[src/rtl/muldiv_if.sv]
// Handshake and result bundle between the pipeline controller and muldiv_unit.
// The controller drives the master side, and the unit implements the slave side.
interface muldiv_if #(
  parameter int WIDTH = 32
);
  logic             start;
  logic [1:0]       op;
  logic [WIDTH-1:0] srca;
  logic [WIDTH-1:0] srcb;
  logic             mthi;
  logic             mtlo;
  logic [WIDTH-1:0] hi;
  logic [WIDTH-1:0] lo;
  logic             busy;
  logic             done;
  logic             div_by_zero;

  modport master (
    output start, op, srca, srcb, mthi, mtlo,
    input  hi, lo, busy, done, div_by_zero
  );

  modport slave (
    input  start, op, srca, srcb, mthi, mtlo,
    output hi, lo, busy, done, div_by_zero
  );
endinterface

[src/rtl/muldiv_unit.sv]
// Iterative shift-add multiplier / restoring divider that owns the HI/LO registers.
// Define MULDIV_DIV_EN to build the divider; without it, divide ops complete at once and leave HI/LO untouched.
module muldiv_unit #(
  parameter int WIDTH    = 32,
  parameter int MUL_STEP = 1
) (
  input  logic     clk,
  input  logic     reset,
  muldiv_if.slave  bus
);
  localparam int CNT_W    = $clog2(WIDTH + 1);
  localparam int MUL_ITER = WIDTH / MUL_STEP;

  typedef enum logic [1:0] {
    ST_IDLE = 2'd0,
    ST_MUL  = 2'd1,
    ST_DIV  = 2'd2,
    ST_DONE = 2'd3
  } state_t;

  state_t                 state_r;
  state_t                 state_next_s;
  logic [CNT_W-1:0]       cnt_r;
  logic [2*WIDTH-1:0]     acc_r;
  logic [WIDTH-1:0]       mcand_r;
  logic                   neg_q_r;
  logic [WIDTH-1:0]       hi_r;
  logic [WIDTH-1:0]       lo_r;
  logic                   dbz_r;
  logic                   busy_s;
  logic                   done_s;

  logic                   idle_s;
  logic                   accept_s;
  logic                   div0_s;
  logic                   last_s;
  logic                   a_neg_s;
  logic                   b_neg_s;
  logic [WIDTH-1:0]       a_mag_s;
  logic [WIDTH-1:0]       b_mag_s;
  logic [WIDTH+MUL_STEP-1:0] mul_part_s;
  logic [WIDTH+MUL_STEP-1:0] mul_sum_s;
  logic [2*WIDTH-1:0]     mul_acc_s;
  logic [2*WIDTH-1:0]     mul_res_s;

  assign idle_s   = (state_r == ST_IDLE) || (state_r == ST_DONE);
  assign accept_s = idle_s && bus.start;
  assign last_s   = (cnt_r == CNT_W'(1));
  // op[0]==0 selects the signed variants
  assign a_neg_s  = ~bus.op[0] & bus.srca[WIDTH-1];
  assign b_neg_s  = ~bus.op[0] & bus.srcb[WIDTH-1];
  assign a_mag_s  = a_neg_s ? (-bus.srca) : bus.srca;
  assign b_mag_s  = b_neg_s ? (-bus.srcb) : bus.srcb;

`ifdef MULDIV_DIV_EN
  logic                   neg_r_r;
  logic [WIDTH:0]         div_shift_s;
  logic [WIDTH:0]         div_diff_s;
  logic [2*WIDTH-1:0]     div_acc_s;
  logic [WIDTH-1:0]       quo_s;
  logic [WIDTH-1:0]       rem_s;

  assign div0_s = accept_s && bus.op[1] && (bus.srcb == '0);

  // Restoring divide step: acc holds {remainder, dividend bits still to shift in}
  always_comb begin
    div_shift_s = {acc_r[2*WIDTH-1:WIDTH], acc_r[WIDTH-1]};
    div_diff_s  = div_shift_s - {1'b0, mcand_r};
    if (div_shift_s >= {1'b0, mcand_r}) begin
      div_acc_s = {div_diff_s[WIDTH-1:0], acc_r[WIDTH-2:0], 1'b1};
    end else begin
      div_acc_s = {div_shift_s[WIDTH-1:0], acc_r[WIDTH-2:0], 1'b0};
    end
    quo_s = neg_q_r ? (-div_acc_s[WIDTH-1:0]) : div_acc_s[WIDTH-1:0];
    rem_s = neg_r_r ? (-div_acc_s[2*WIDTH-1:WIDTH]) : div_acc_s[2*WIDTH-1:WIDTH];
  end
`else
  assign div0_s = 1'b0;
`endif

  // Shift-add multiply step: retire MUL_STEP multiplier bits from the low half of acc
  always_comb begin
    mul_part_s = '0;
    for (int i = 0; i < MUL_STEP; i++) begin
      if (acc_r[i]) begin
        mul_part_s = mul_part_s + ({{MUL_STEP{1'b0}}, mcand_r} << i);
      end else begin
        mul_part_s = mul_part_s;
      end
    end
    mul_sum_s = {{MUL_STEP{1'b0}}, acc_r[2*WIDTH-1:WIDTH]} + mul_part_s;
    mul_acc_s = {mul_sum_s, acc_r[WIDTH-1:MUL_STEP]};
    mul_res_s = neg_q_r ? (-mul_acc_s) : mul_acc_s;
  end

  // FSM state register
  always_ff @(posedge clk) begin
    if (reset) begin
      state_r <= ST_IDLE;
    end else begin
      state_r <= state_next_s;
    end
  end

  // FSM next-state logic
  always_comb begin
    state_next_s = state_r;
    case (state_r)
      ST_IDLE, ST_DONE: begin
        if (!bus.start) begin
          state_next_s = ST_IDLE;
        end else if (!bus.op[1]) begin
          state_next_s = ST_MUL;
`ifdef MULDIV_DIV_EN
        end else if (!div0_s) begin
          state_next_s = ST_DIV;
`endif
        end else begin
          state_next_s = ST_DONE;
        end
      end
      ST_MUL, ST_DIV: begin
        if (last_s) begin
          state_next_s = ST_DONE;
        end else begin
          state_next_s = state_r;
        end
      end
      default: state_next_s = ST_IDLE;
    endcase
  end

  // FSM output decode
  always_comb begin
    busy_s = 1'b0;
    done_s = 1'b0;
    case (state_r)
      ST_MUL, ST_DIV: busy_s = 1'b1;
      ST_DONE:        done_s = 1'b1;
      default: begin
        busy_s = 1'b0;
        done_s = 1'b0;
      end
    endcase
  end

  // Working registers: operands are captured at start so later bus changes have no effect
  always_ff @(posedge clk) begin
    if (reset) begin
      cnt_r   <= '0;
      acc_r   <= '0;
      mcand_r <= '0;
      neg_q_r <= 1'b0;
`ifdef MULDIV_DIV_EN
      neg_r_r <= 1'b0;
`endif
    end else if (accept_s) begin
      neg_q_r <= a_neg_s ^ b_neg_s;
`ifdef MULDIV_DIV_EN
      neg_r_r <= a_neg_s;
`endif
      if (!bus.op[1]) begin
        cnt_r   <= CNT_W'(MUL_ITER);
        acc_r   <= {{WIDTH{1'b0}}, b_mag_s};
        mcand_r <= a_mag_s;
`ifdef MULDIV_DIV_EN
      end else if (!div0_s) begin
        cnt_r   <= CNT_W'(WIDTH);
        acc_r   <= {{WIDTH{1'b0}}, a_mag_s};
        mcand_r <= b_mag_s;
`endif
      end else begin
        cnt_r <= '0;
      end
    end else if (state_r == ST_MUL) begin
      acc_r <= mul_acc_s;
      cnt_r <= cnt_r - CNT_W'(1);
`ifdef MULDIV_DIV_EN
    end else if (state_r == ST_DIV) begin
      acc_r <= div_acc_s;
      cnt_r <= cnt_r - CNT_W'(1);
`endif
    end else begin
      cnt_r <= cnt_r;
    end
  end

  // Architectural HI/LO: results, divide-by-zero fill, or mthi/mtlo when no start is present
  always_ff @(posedge clk) begin
    if (reset) begin
      hi_r <= '0;
      lo_r <= '0;
    end else if ((state_r == ST_MUL) && last_s) begin
      hi_r <= mul_res_s[2*WIDTH-1:WIDTH];
      lo_r <= mul_res_s[WIDTH-1:0];
`ifdef MULDIV_DIV_EN
    end else if ((state_r == ST_DIV) && last_s) begin
      hi_r <= rem_s;
      lo_r <= quo_s;
`endif
    end else if (div0_s) begin
      hi_r <= bus.srca;
      lo_r <= '1;
    end else if (idle_s && !bus.start) begin
      if (bus.mthi) hi_r <= bus.srca;
      if (bus.mtlo) lo_r <= bus.srca;
    end else begin
      hi_r <= hi_r;
      lo_r <= lo_r;
    end
  end

  // Divide-by-zero flag lives exactly as long as the DONE state it accompanies
  always_ff @(posedge clk) begin
    if (reset) begin
      dbz_r <= 1'b0;
    end else begin
      dbz_r <= div0_s;
    end
  end

  assign bus.hi          = hi_r;
  assign bus.lo          = lo_r;
  assign bus.busy        = busy_s;
  assign bus.done        = done_s;
  assign bus.div_by_zero = done_s & dbz_r;
endmodule

[src/flat_wrapper.sv]
// flat-port wrapper written by rule: the top's interface ports become plain ports
module muldiv_unit_flat 
#(
  parameter int WIDTH    = 32,
  parameter int MUL_STEP = 1
)
  (clk, reset, bus_start, bus_op, bus_srca, bus_srcb, bus_mthi, bus_mtlo, bus_hi, bus_lo, bus_busy, bus_done, bus_div_by_zero);
  muldiv_if #(.WIDTH(WIDTH)) bus_i ();
  input  logic clk;
  input  logic reset;
  input wire logic [$bits(bus_i.start)-1:0] bus_start;
  input wire logic [$bits(bus_i.op)-1:0] bus_op;
  input wire logic [$bits(bus_i.srca)-1:0] bus_srca;
  input wire logic [$bits(bus_i.srcb)-1:0] bus_srcb;
  input wire logic [$bits(bus_i.mthi)-1:0] bus_mthi;
  input wire logic [$bits(bus_i.mtlo)-1:0] bus_mtlo;
  output wire logic [$bits(bus_i.hi)-1:0] bus_hi;
  output wire logic [$bits(bus_i.lo)-1:0] bus_lo;
  output wire logic [$bits(bus_i.busy)-1:0] bus_busy;
  output wire logic [$bits(bus_i.done)-1:0] bus_done;
  output wire logic [$bits(bus_i.div_by_zero)-1:0] bus_div_by_zero;
  assign bus_i.start = bus_start;
  assign bus_i.op = bus_op;
  assign bus_i.srca = bus_srca;
  assign bus_i.srcb = bus_srcb;
  assign bus_i.mthi = bus_mthi;
  assign bus_i.mtlo = bus_mtlo;
  assign bus_hi = bus_i.hi;
  assign bus_lo = bus_i.lo;
  assign bus_busy = bus_i.busy;
  assign bus_done = bus_i.done;
  assign bus_div_by_zero = bus_i.div_by_zero;
  muldiv_unit #(.WIDTH(WIDTH), .MUL_STEP(MUL_STEP)) u_core (.clk(clk), .reset(reset), .bus(bus_i));
endmodule
[config.mk]
export PLATFORM = ihp-sg13g2
export DESIGN_NAME = muldiv_unit_flat
export DESIGN_NICKNAME = d
export VERILOG_FILES = /design/src/rtl/muldiv_if.sv /design/src/rtl/muldiv_unit.sv /design/src/flat_wrapper.sv
export SDC_FILE = /design/constraint.sdc
export NUM_CORES = 1
export LEC_CHECK = 0
export BUFFER_PORTS_ARGS = -buffer_cell sg13g2_buf_4
export CORE_MARGIN = 35
export CORE_UTILIZATION = 33
export DETAILED_ROUTE_END_ITERATION = 10
export PLACE_DENSITY = 0.59
export REMOVE_ABC_BUFFERS = 1
export SLEW_MARGIN = 20
export SYNTH_ARGS = -nofsm -noshare
export SYNTH_HDL_FRONTEND = slang
export SYNTH_SLANG_ARGS = --single-unit
[constraint.sdc]
create_clock -name clk -period 2.4 [get_ports clk]
set_input_delay 0 -clock clk [delete_from_list [all_inputs] [get_ports clk]]
set_output_delay 0 -clock clk [all_outputs]
set_load 0.02 [all_outputs]
==> summary.md, run 1 <==
| Metric | Value |
|---|---|
| Final setup vio count | 26 |
| Cell internal pwr | 0.00778 W |
| ANT nets after route | 0 |
| Vias in the first global route | between 15,000 and 20,000 |
| Num tapcells | 0 |
| Critical Path AT | 3090 ps |
| Final Skew | 11.6 ps |
| DP Worst Slack | -685 ps |
| Failing checks | max-fanout violations, negative setup slack |
| Worst Max-Slew Pin Slew | 590 ps |
| Max VDD drop | 0.00653 V |
| Synth warn | 1 |
| Pin count of the biggest net entering global routing | 17 |
| Synth Register Bits | 169 |
| Die width | 351 um |
| Final Core Density | 44.0% |
| Die ar. | between 100,000 and 150,000 sq um |
| Critical Path End Type | flip-flop |
| Worst hold margin | 11.5 ps |
| HPWL Detailed | 58,200 um |
| All-Layer GR Usage | 7.31% |
| Via-to-Cell Ratio | around 5.9 |
| Global route overflow | 0 |
| Vias | 15,500 |
| Placed insts | 2,529 |
| Final Hold Fails | 0 |
| Wire length on Metal3 | about 34,000 um |
| Fmax | 344 MHz |
| Port buffer count | 136 |
| Part of the Yosys area used for sequential elements | 31.8% |
| Relative slew slack | 76.5% |
| Initial antenna violation count | 0 |
| Classification of the worst-slack hold path | primary input to flip-flop |
| DRT Metal2 WL | ~34,000 um |
| RSZ-0062 raised after global routing | true |
| Clock Latency Late Sink | 300 ps |
| Clk sinks | 169 |
| Cell Area, Synth | 26,100 sq um |
| GR Util Metal2 | between 10% and 20% |
| Final WS setup | -509 ps |
| Max FO, Critical Path | 3 |
| Sw frac | 22.3% |
| CTS Buf Count | 49 |
| Area Growth Syn to Fin | 30.7% |
| Finished Layout Cells | 2,647 |
| Gate power share | 17.0% |
| Fin crit share | 121% |
| Sequential share of power | 42.0% |
| Mapped Cells | slightly above 2,000 |
| Final Power | 0.0100 W |
| Post-DR wirelength/cell | between 20 and 30 um |
| Startpoint Class | flip-flop |
| Initial Util | 33.6% |
| Unique masters post-synth | 33 |
| Core Rows | 73 |
| GRT Metal4 Usage | 0.140% |
| First-pass GRT wire length | 107,000 um |
| Iter 0 DRT Violations | 796 |
| DRC | 0 |
| Metal4 WL | 2160 um |
| GRT busiest layer | Metal2 |
| Top Ports | 138 |
| Core ar. | 77,500 sq um |
| GR Util Metal3 | 12.7% |
| CTS H-tree depth | 5 |
| CTS tree | built |
| RePlAce Congestion | 0.537 |
| Power per cell area | 294 nW/um^2 |
| N_diodes | 0 |
| Post-Route WL | roughly 70,000 um |
| Root buffer cell | buf_16 |
| CP required | 2580 ps |
| Slew Limit Fails | 0 |
| Die span in y | around 350 um |
| Fraction of layout cells with a size suffix above 1 | between 10% and 20% |
| Clk slew on worst S/H paths | 20 ps |
| Final net count | between 2,000 and 3,000 |
| Clock Path Buffers | 3 |
| CP Class | flip-flop to flip-flop |
| Average footprint of a synthesized cell | between 10 and 15 sq um |
| Final min period | 2910 ps |
| Drt first pass iters | 5 |
| R2R setup slack | -510 ps |
| Status | complete, but fails checks |
| Clk network pwr share | 41.0% |
| NetSw | 0.00223 W |
| Leak Pwr | 2910 nW |
| Pins over their fanout limit | 1 |
| MaxCap Viol Count | 0 |
-- flip-flops by register name, summed over array words and instances, names as in the netlist --
register and count:
u_core.acc_r 64, u_core.cnt_r 6, u_core.state_r 2, u_core.bus.hi 32
u_core.bus.lo 32, u_core.mcand_r 32, u_core.neg_q_r 1
-- worst paths after layout --
path / end / from / cells after the start
setup / recovery: u_core.bus.hi[31] / u_core.acc_r[4] / 16
setup reg to reg: u_core.bus.hi[31] / u_core.acc_r[4] / 16
hold / removal: u_core.bus.hi[10] / bus_srca[10] / 4
hold reg to reg: u_core.cnt_r[2] / u_core.cnt_r[2] / 2
-- through the flow --
step / setup TNS [ps] / cell area, sq um
floorplan: -91860 / 25100
global placement: -10040 / 30700
detailed placement: -11690 / 30700
CTS: -9740 / 33800
global route: -15210 / 34100
finish: -8070 / 34100
-- power groups by stage --
| stage | clock network [W] | logic (W) | registers (W) |
|---|---|---|---|
| finish | 0.00411 | 0.00170 | 0.00420 |
| global route | 0.00426 | 0.00188 | 0.00422 |
| CTS | 0.00413 | 0.00168 | 0.00420 |
| detailed placement | 0 | 0.00159 | 0.00423 |
| global placement | 0 | 0.00157 | 0.00422 |
| floorplan | 0 | 0.000781 | 0.00428 |
-- repair_timing --
item	in CTS	in global routing
setup buffers	11	12
gates resized for setup	18	37
hold endpoints to repair	70	0
hold buffers	41	0
setup endpoints to repair	30	40
pin swaps	25	26
-- synthesized netlist by cell type --
master | instances | area (sq um)
nor3_2 | 3 | 49.0
nor2b_1 | 26 | 236
a21oi_1 | 151 | 1370
inv_1 | 62 | 337
nand4_1 | 24 | 261
a22oi_1 | 73 | 792
nand2b_1 | 22 | 200
nand2_1 | 162 | 1180
buf_8 | 4 | 94.3
a221oi_1 | 58 | 842
nand3_1 | 68 | 617
a21o_1 | 28 | 356
and2_1 | 47 | 426
or4_1 | 7 | 102
dfrbpq_1 | 169 | 8280
or2_1 | 30 | 272
nor2_1 | 303 | 2200
nand3b_1 | 10 | 127
tiehi | 1 | 7.26
buf_1 | 258 | 1870
xnor2_1 | 118 | 1710
and4_1 | 14 | 203
o21ai_1 | 134 | 1220
nor4_1 | 23 | 250
buf_4 | 7 | 102
nor4_2 | 3 | 65.3
and3_1 | 18 | 229
buf_2 | 17 | 154
tielo | 1 | 7.26
or3_1 | 18 | 229
mux2_1 | 40 | 726
xor2_1 | 52 | 755
nor3_1 | 89 | 807
-- routing by layer --
metal / up-vias / share of wire [%]
Metal2: 7101 / 48
Metal4: 4 / 3.1
Metal1: 8050 / -
Metal5: - / 0.047
Metal3: 355 / 48
-- placed cells by master (no fill, tap or decap), drive strengths merged, types with 26 or more instances in the layout --
master,instances
a21o,28
a21oi,151
a221oi,58
a22oi,73
and2,47
buf,675
dfrbpq,169
dlygate4sd3,41
inv,71
mux2,40
nand2,162
nand3,68
nor2,303
nor2b,26
nor3,92
nor4,26
o21ai,134
or2,30
tiehi,169
xnor2,118
xor2,52
-- logic make-up (layout without fill, tap and decap cells) --
logic type	after synthesis	after routing	synth area share (%)
flops	169	169	31.8
simple gates	867	867	28.6
compound gates	444	444	17.5
buf+inv	348	787	9.82
other cells	2	170	0.0557
mux	40	40	2.78
xor+xnor	170	170	9.47
-- worst max-delay path, cell delays in order (launching register included) --
cell and delay [ps]:
dfrbpq_1 170, or4_1 260, nor4_2 160, and4_2 250
nand4_1 270, buf_2 160, a21o_1 140, nor3_2 140
nand4_1 180, nor4_2 120, buf_2 120, and4_1 170
nand4_1 170, buf_4 130, o21ai_1 110, xnor2_1 120
a21o_1 120
-- layout make-up --
class / count / area (sq um)
multi-input cells: 1521 / 15400
clock buffers: 49 / 2220
fillers: 4796 / 43400
inverters: 62 / 339
flip-flops and latches: 169 / 8280
repair buffers: 667 / 6590
clock inverters: 9 / 49.0
tie cells: 170 / 1230
Power figures use the tool's default switching activity.
==> run 2: changes to the inputs <==
- BUFFER_PORTS_ARGS: -buffer_cell sg13g2_buf_4 -> -buffer_cell sg13g2_buf_2
- CORE_ASPECT_RATIO: not set -> 1.25
- CORE_MARGIN: 35 -> 22
==> run 2 against run 1 <==
  * The flow still finishes with violations (max-fanout violations, negative setup slack)
  * Clock skew rose by 6.2 ps
  * Critical path depth rose by 3
  * Sequential share of layout area barely moved
  * Register-to-register slack improved by 280 ps
  * Maximum frequency rose by 11%
  * Count of clock-buffer cells in the layout did not move
  * Global-route usage rose by 1.3 points
  * First-iteration DRC count rose by 19%
  * Sequential power barely moved
  * Core utilization barely moved
==> summary.md, run 2 (synthesis gave the netlist of run 1 again) <==
| Metric | Value |
|---|---|
| Fraction of layout cells with a size suffix above 1 | 13.0% (was 10.9%) |
| Finished Layout Cells | 2,707 (was 2,647) |
| Classification of the worst-slack hold path | primary input to flip-flop (unchanged) |
| Core Rows | 82 (was 73) |
| Relative slew slack | 83.6% (was 76.5%) |
| Fin crit share | 110% (was 121%) |
| CP Class | flip-flop to flip-flop (unchanged) |
| Startpoint Class | flip-flop (unchanged) |
| Pin count of the biggest net entering global routing | 17 (unchanged) |
| Wire length on Metal3 | 30,900 um (was 34,200 um) |
| Power per cell area | 293 nW/um^2 (was 294 nW/um^2) |
| Clock Latency Late Sink | 310 ps (was 300 ps) |
| Placed insts | 2,533 (was 2,529) |
| RR Startpoint | u_core.acc_r[0] (was u_core.acc_r[4]) |
| DRC | 0 (unchanged) |
| Worst R2R End | u_core.bus.hi[31] (unchanged) |
| DRT Metal2 WL | 35,800 um (was 34,100 um) |
| Hold_sp | bus_srca[11] (was bus_srca[10]) |
| R2R depth | 19 (was 16) |
| CTS H-tree depth | 5 (unchanged) |
| Initial antenna violation count | 0 (unchanged) |
| Most flop-heavy register | u_core.acc_r (unchanged) |
| DP Worst Slack | -509 ps (was -685 ps) |
| R2R setup slack | -230 ps (was -510 ps) |
| Commonest non-fill, non-tap cells in the layout | 457 x buf_1, 290 x nor2_1, 194 x buf_2, 169 x tiehi, 158 x dfrbpq_1 (was 425 x buf_1, 301 x nor2_1, 169 x tiehi, 168 x dfrbpq_1, 152 x nand2_1) |
| Metal4 WL | 3580 um (was 2160 um) |
| Cell internal pwr | 0.00776 W (was 0.00778 W) |
| Top Ports | 138 (unchanged) |
| Vias in the first global route | 15,700 (about the same) |
| Sw frac | 22.5% (was 22.3%) |
| Critical Path AT | 2820 ps (was 3090 ps) |
| Clock Path Buffers | 3 (unchanged) |
| MaxCap Viol Count | 0 (unchanged) |
| Worst hold margin | 32.7 ps (was 11.5 ps) |
| CP required | 2590 ps (was 2580 ps) |
| Gate power share | 17.0% (about the same) |
| Commonest non-fill, non-tap cell in the layout | buf_1 (unchanged) |
| Iter 0 DRT Violations | 947 (was 796) |
| Hold Path Cell Cnt | 3 (was 4) |
| Final WS setup | -230 ps (was -509 ps) |
| Max FO, Critical Path | 7 (was 3) |
| Worst Max-Slew Pin Slew | 411 ps (was 590 ps) |
| Clk slew on worst S/H paths | 20 ps (about the same) |
| Drt first pass iters | 5 (unchanged) |
| RePlAce Congestion | 0.550 (was 0.537) |
| HPWL Detailed | 56,800 um (was 58,200 um) |
| First-pass GRT wire length | 107,000 um (about the same) |
| NetSw | 0.00225 W (was 0.00223 W) |
| Final Skew | 17.8 ps (was 11.6 ps) |
| Worst Hold Endpoint | u_core.bus.hi[11] (was u_core.bus.hi[10]) |
| RSZ-0062 raised after global routing | true (unchanged) |
| CTS Buf Count | 49 (unchanged) |
| Final Hold Fails | 0 (unchanged) |
| Core ar. | 77,800 sq um (was 77,500 sq um) |
| Max reg flops | 64 (unchanged) |
| Num tapcells | 0 (unchanged) |
| Critical Path End Type | flip-flop (unchanged) |
| Clk sinks | 169 (unchanged) |
| Global route overflow | 0 (unchanged) |
| Max VDD drop | 0.00886 V (was 0.00653 V) |
| Post-DR wirelength/cell | 26.0 um (was 26.6 um) |
| Final net count | 2,771 (was 2,711) |
| Failing checks | max-fanout violations, negative setup slack (unchanged) |
| N_diodes | 0 (unchanged) |
| Sequential share of power | 41.9% (was 42.0%) |
| Die ar. | 106,000 sq um (was 123,000 sq um) |
| Vias | 16,100 (was 15,500) |
| CTS tree | built (unchanged) |
| Root buffer cell | buf_16 (unchanged) |
| Final Core Density | 44.0% (about the same) |
| Final setup vio count | 18 (was 26) |
| Pins over their fanout limit | 1 (unchanged) |
| Via-to-Cell Ratio | 5.95 (was 5.86) |
| Initial Util | 33.5% (was 33.6%) |
| Port buffer count | 136 (unchanged) |
| Status | complete, but fails checks (unchanged) |
| Final min period | 2630 ps (was 2910 ps) |
| Leak Pwr | 2900 nW (was 2910 nW) |
| ANT nets after route | 0 (unchanged) |
| Clk network pwr share | 41.2% (was 41.0%) |
| Post-Route WL | 70,400 um (about the same) |
| All-Layer GR Usage | 8.58% (was 7.31%) |
| Die width | 295 um (was 351 um) |
| Die span in y | 358 um (was 351 um) |
| Slew Limit Fails | 0 (unchanged) |
| Fmax | 380 MHz (was 344 MHz) |
| Area Growth Syn to Fin | 31.2% (was 30.7%) |
[run 2: cell count changes in the layout (fill, tap and decap cells not counted), moves of 11 or more]
cell,change
buf_1,+32
buf_2,+147
buf_4,-136
dlygate4sd3_1,+13
nor2_1,-11
nor2_2,+11
[run 2: critical path, cell delays in order, from the launching register on]
cell,delay (ps)
dfrbpq_2,220
buf_8,100
o21ai_1,60
nor3_2,140
buf_1,130
nand2_1,80
buf_1,100
a21o_1,110
a221oi_1,120
xnor2_1,140
nand4_1,200
nor4_2,170
buf_2,140
and4_2,220
nand4_1,90
buf_2,120
buf_1,70
o21ai_1,100
xnor2_1,110
a21o_1,120
[run 2: metal layers]
metal	vias to the layer above	track usage (%)	share of wire, %
Metal5	-	0	0.0085
Metal3	497	13.5	44
Metal1	8184	-	-
Metal4	4	0.462	5.1
Metal2	7415	21.3	51
[run 2: final cells by class]
class	instances	area (sq um)
clock buffer	49	2220
clock inverter	9	49.0
fill	4857	43600
inverter	62	343
multi-input combinational	1521	15600
sequential	169	8300
tie	170	1230
timing repair buffer	727	6510
[run 2: worst max path at each step]
stage | from | to | slack, ps
after floorplan | u_core.acc_r[0] | u_core.bus.hi[31] | -1400
after global placement | u_core.acc_r[0] | u_core.bus.hi[29] | -390
after detailed placement | u_core.acc_r[0] | u_core.bus.hi[29] | -510
after CTS | u_core.acc_r[0] | u_core.bus.hi[31] | -170
after global routing | u_core.acc_r[2] | u_core.bus.hi[29] | -400
final | u_core.acc_r[0] | u_core.bus.hi[31] | -230
[run 2: per-stage QoR]
stage | power (W) | TNS, ps | area [sq um]
CTS | 0.00994 | -1370 | 33500
global placement | 0.00572 | -3490 | 29900
finish | 0.0100 | -2000 | 34200
detailed placement | 0.00574 | -4770 | 29900
floorplan | 0.00506 | -91860 | 25100
global route | 0.0104 | -5090 | 34200
[run 2: power groups by stage]
stage | logic, W | clock network [W] | registers [W]
2_1_floorplan | 0.000781 | 0 | 0.00428
3_3_place_gp | 0.00151 | 0 | 0.00421
3_5_place_dp | 0.00152 | 0 | 0.00422
4_1_cts | 0.00160 | 0.00415 | 0.00419
5_1_grt | 0.00188 | 0.00428 | 0.00421
6_report | 0.00170 | 0.00412 | 0.00419
[run 2: timing repair]
item / 4_1_cts / 5_1_grt
resized for setup: 37 / 96
endpoints found under the hold margin: 52 / 10
pin swaps: 38 / 91
hold buffers: 47 / 7
setup endpoints to repair: 24 / 32
setup buffers: 39 / 54
==> run 3: changes to the inputs <==
- PLACE_DENSITY: 0.59 -> 0.57
- clock period: 2.4 -> 2.78 ns (I/O delays scaled with it)
==> run 3 against run 2 <==
  * Global-route usage decreased by 0.44 points
  * Register-to-register slack better by 200 ps
  * First-iteration DRC count fell by 10%
  * The run still ends with max-fanout violations, negative setup slack unresolved
  * Flip-flop and latch count stayed put
  * Critical path type unchanged
==> summary.md, run 3 (synthesis gave the netlist of run 1 again) <==
| Metric | Value |
|---|---|
| Slowest cell on the critical path | a221oi_1 (was dfrbpq_2) |
| Crit path cell chain | buf_2, buf_1, a21oi_1, or4_1, a221oi_1, and4_1, nand3_1, a221oi_1, xnor2_1, and4_1, and4_2, nand4_1, buf_2, o21ai_1, xnor2_1, a21o_1 (was buf_8, o21ai_1, nor3_2, buf_1, nand2_1, buf_1, a21o_1, a221oi_1, xnor2_1, nand4_1, nor4_2, buf_2, and4_2, nand4_1, buf_2, buf_1, o21ai_1, xnor2_1, a21o_1) |
| HPWL Detailed | 54,300 um (was 56,800 um) |
| TNS Setup | -76.2 ps (was -2000 ps) |
| Slew Limit Fails | 0 (unchanged) |
| Critical Path AT | 2990 ps (was 2820 ps) |
| RePlAce Congestion | 0.537 (was 0.550) |
| Final Skew | 5.65 ps (was 17.8 ps) |
| DP Worst Slack | -196 ps (was -509 ps) |
| MaxCap Viol Count | 0 (unchanged) |
| Vias in the first global route | 14,500 (was 15,700) |
| Final WS setup | -34.1 ps (was -230 ps) |
| Power per cell area | 270 nW/um^2 (was 293 nW/um^2) |
| Worst hold margin | 30.6 ps (was 32.7 ps) |
| Failing checks | max-fanout violations, negative setup slack (unchanged) |
| Leak Pwr | 3040 nW (was 2900 nW) |
| Most flop-heavy register | u_core.acc_r (unchanged) |
| Num tapcells | 0 (unchanged) |
| Drt first pass iters | 4 (was 5) |
| Root buffer cell | buf_16 (unchanged) |
| Fmax | 355 MHz (was 380 MHz) |
| Classification of the worst-slack hold path | primary input to flip-flop (unchanged) |
| N_diodes | 0 (unchanged) |
| FILL cells | 4,986 (was 4,857) |
| RSZ-0062 raised after global routing | true (unchanged) |
| Via-to-Cell Ratio | 6.03 (was 5.95) |
| All-Layer GR Usage | 8.14% (was 8.58%) |
| Clock Path Buffers | 3 (unchanged) |
| Commonest non-fill, non-tap cells in the layout | 302 x nor2_1, 246 x buf_1, 169 x dfrbpq_1, 169 x tiehi, 162 x nand2_1 (was 457 x buf_1, 290 x nor2_1, 194 x buf_2, 169 x tiehi, 158 x dfrbpq_1) |
| First-pass GRT wire length | 101,000 um (was 107,000 um) |
| Startpoint Class | flip-flop (unchanged) |
| CTS tree | built (unchanged) |
| Commonest non-fill, non-tap cell in the layout | nor2_1 (was buf_1) |
| Critical Path End Type | flip-flop (unchanged) |
| Max reg flops | 64 (unchanged) |
| DRC | 0 (unchanged) |
| Placed insts | 2,324 (was 2,533) |
| Post-Route WL | 66,400 um (was 70,400 um) |
| Global route overflow | 0 (unchanged) |
| Clock Latency Late Sink | 300 ps (was 310 ps) |
| Core ar. | 77,800 sq um (unchanged) |
| Final Core Density | 40.4% (was 44.0%) |
| Pins over their fanout limit | 1 (unchanged) |
| Final setup vio count | 4 (was 18) |
| CTS Buf Count | 49 (unchanged) |
| Pin count of the biggest net entering global routing | 17 (unchanged) |
| Initial antenna violation count | 0 (unchanged) |
| Final Hold Fails | 0 (unchanged) |
| Worst Max-Slew Pin Slew | 714 ps (was 411 ps) |
| Die span in y | 358 um (unchanged) |
| Clk slew on worst S/H paths | 20 ps (about the same) |
| Max FO, Critical Path | 7 (unchanged) |
| CP peak stage delay | 300 ps (was 220 ps) |
| Status | complete, but fails checks (unchanged) |
| Relative slew slack | 71.5% (was 83.6%) |
| Area Growth Syn to Fin | 20.6% (was 31.2%) |
| CP Class | flip-flop to flip-flop (unchanged) |
| Final net count | 2,498 (was 2,771) |
| Core Rows | 82 (unchanged) |
| ANT nets after route | 0 (unchanged) |
| Finished Layout Cells | 2,434 (was 2,707) |
| Final min period | 2810 ps (was 2630 ps) |
| Top Ports | 138 (unchanged) |
| CP required | 2960 ps (was 2590 ps) |
| Vias | 14,700 (was 16,100) |
| Fin crit share | 101% (was 110%) |
| Port buffer count | 136 (unchanged) |
| Die ar. | 106,000 sq um (unchanged) |
| Footprint of the multi-input gates | 15,300 sq um (was 15,600 sq um) |
| Post-DR wirelength/cell | 27.3 um (was 26.0 um) |
| Max VDD drop | 0.00384 V (was 0.00886 V) |
| Register area | 8280 sq um (was 8300 sq um) |
| Initial Util | 33.5% (unchanged) |
| Iter 0 DRT Violations | 850 (was 947) |
| CTS H-tree depth | 5 (unchanged) |
| Die width | 295 um (unchanged) |
| Fraction of layout cells with a size suffix above 1 | 9.53% (was 13.0%) |
| Clk sinks | 169 (unchanged) |
run 3: cell types whose count changed in the layout (fill, tap and decap cells not counted), sizes merged:
| cell | before | now |
|---|---|---|
| buf | 722 | 463 |
| dlygate4sd3 | 54 | 40 |
run 3: final timing paths:
check / end / depth (start not counted) / start / slack (ps)
max reg2reg: u_core.bus.hi[31] / 16 / u_core.acc_r[0] / -30
max: u_core.bus.hi[31] / 16 / u_core.acc_r[0] / -30
min: u_core.bus.hi[17] / 3 / bus_srca[17] / 30
min reg2reg: u_core.cnt_r[1] / 2 / u_core.cnt_r[1] / 320
run 3: stage by stage:
stage / instance area, sq um / power, W
2_1_floorplan: 25100 / 0.00437
3_3_place_gp: 28300 / 0.00488
3_5_place_dp: 28300 / 0.00489
4_1_cts: 31300 / 0.00850
5_1_grt: 31500 / 0.00879
6_report: 31500 / 0.00849
run 3: layout make-up:
type,instances,share of cell area (%)
Timing Repair Buffer,454,12.9
Multi-Input combinational cell,1521,48.6
Sequential cell,169,26.3
Inverter,62,1.07
Clock inverter,9,0.156
Clock buffer,49,7.07
Tie cell,170,3.92
run 3: power by group:
group | total [W] | switching [W] | internal (W)
combinational | 0.00129 | 0.000775 | 0.000513
clock | 0.00356 | 0.000992 | 0.00256
sequential | 0.00364 | 0.000115 | 0.00353
run 3: routing by layer:
layer	share of wire, %	GRT usage, %	up-vias	routed length [um]
Metal5	0	0	-	0
Metal2	52	20.5	6660	34200
Metal3	45	12.9	385	29700
Metal1	-	-	7626	-
Metal4	3.7	0.0735	0	2440
run 3: critical path: cells and delay by family (launching register included):
kind,cells,cell delay (ps)
xor gates and xnor gates,2,290
DFF,1,210
buffers and inverters,3,390
and+or+nand+nor,6,1060
AOI/OAI and AO/OA,5,730
run 3: timing repair:
action	in CTS	in global routing
hold buffers	40	0
pin swaps	7	9
resized for setup	5	9
endpoints found under the setup margin	14	25
hold endpoints to repair	49	0
setup buffers	4	8
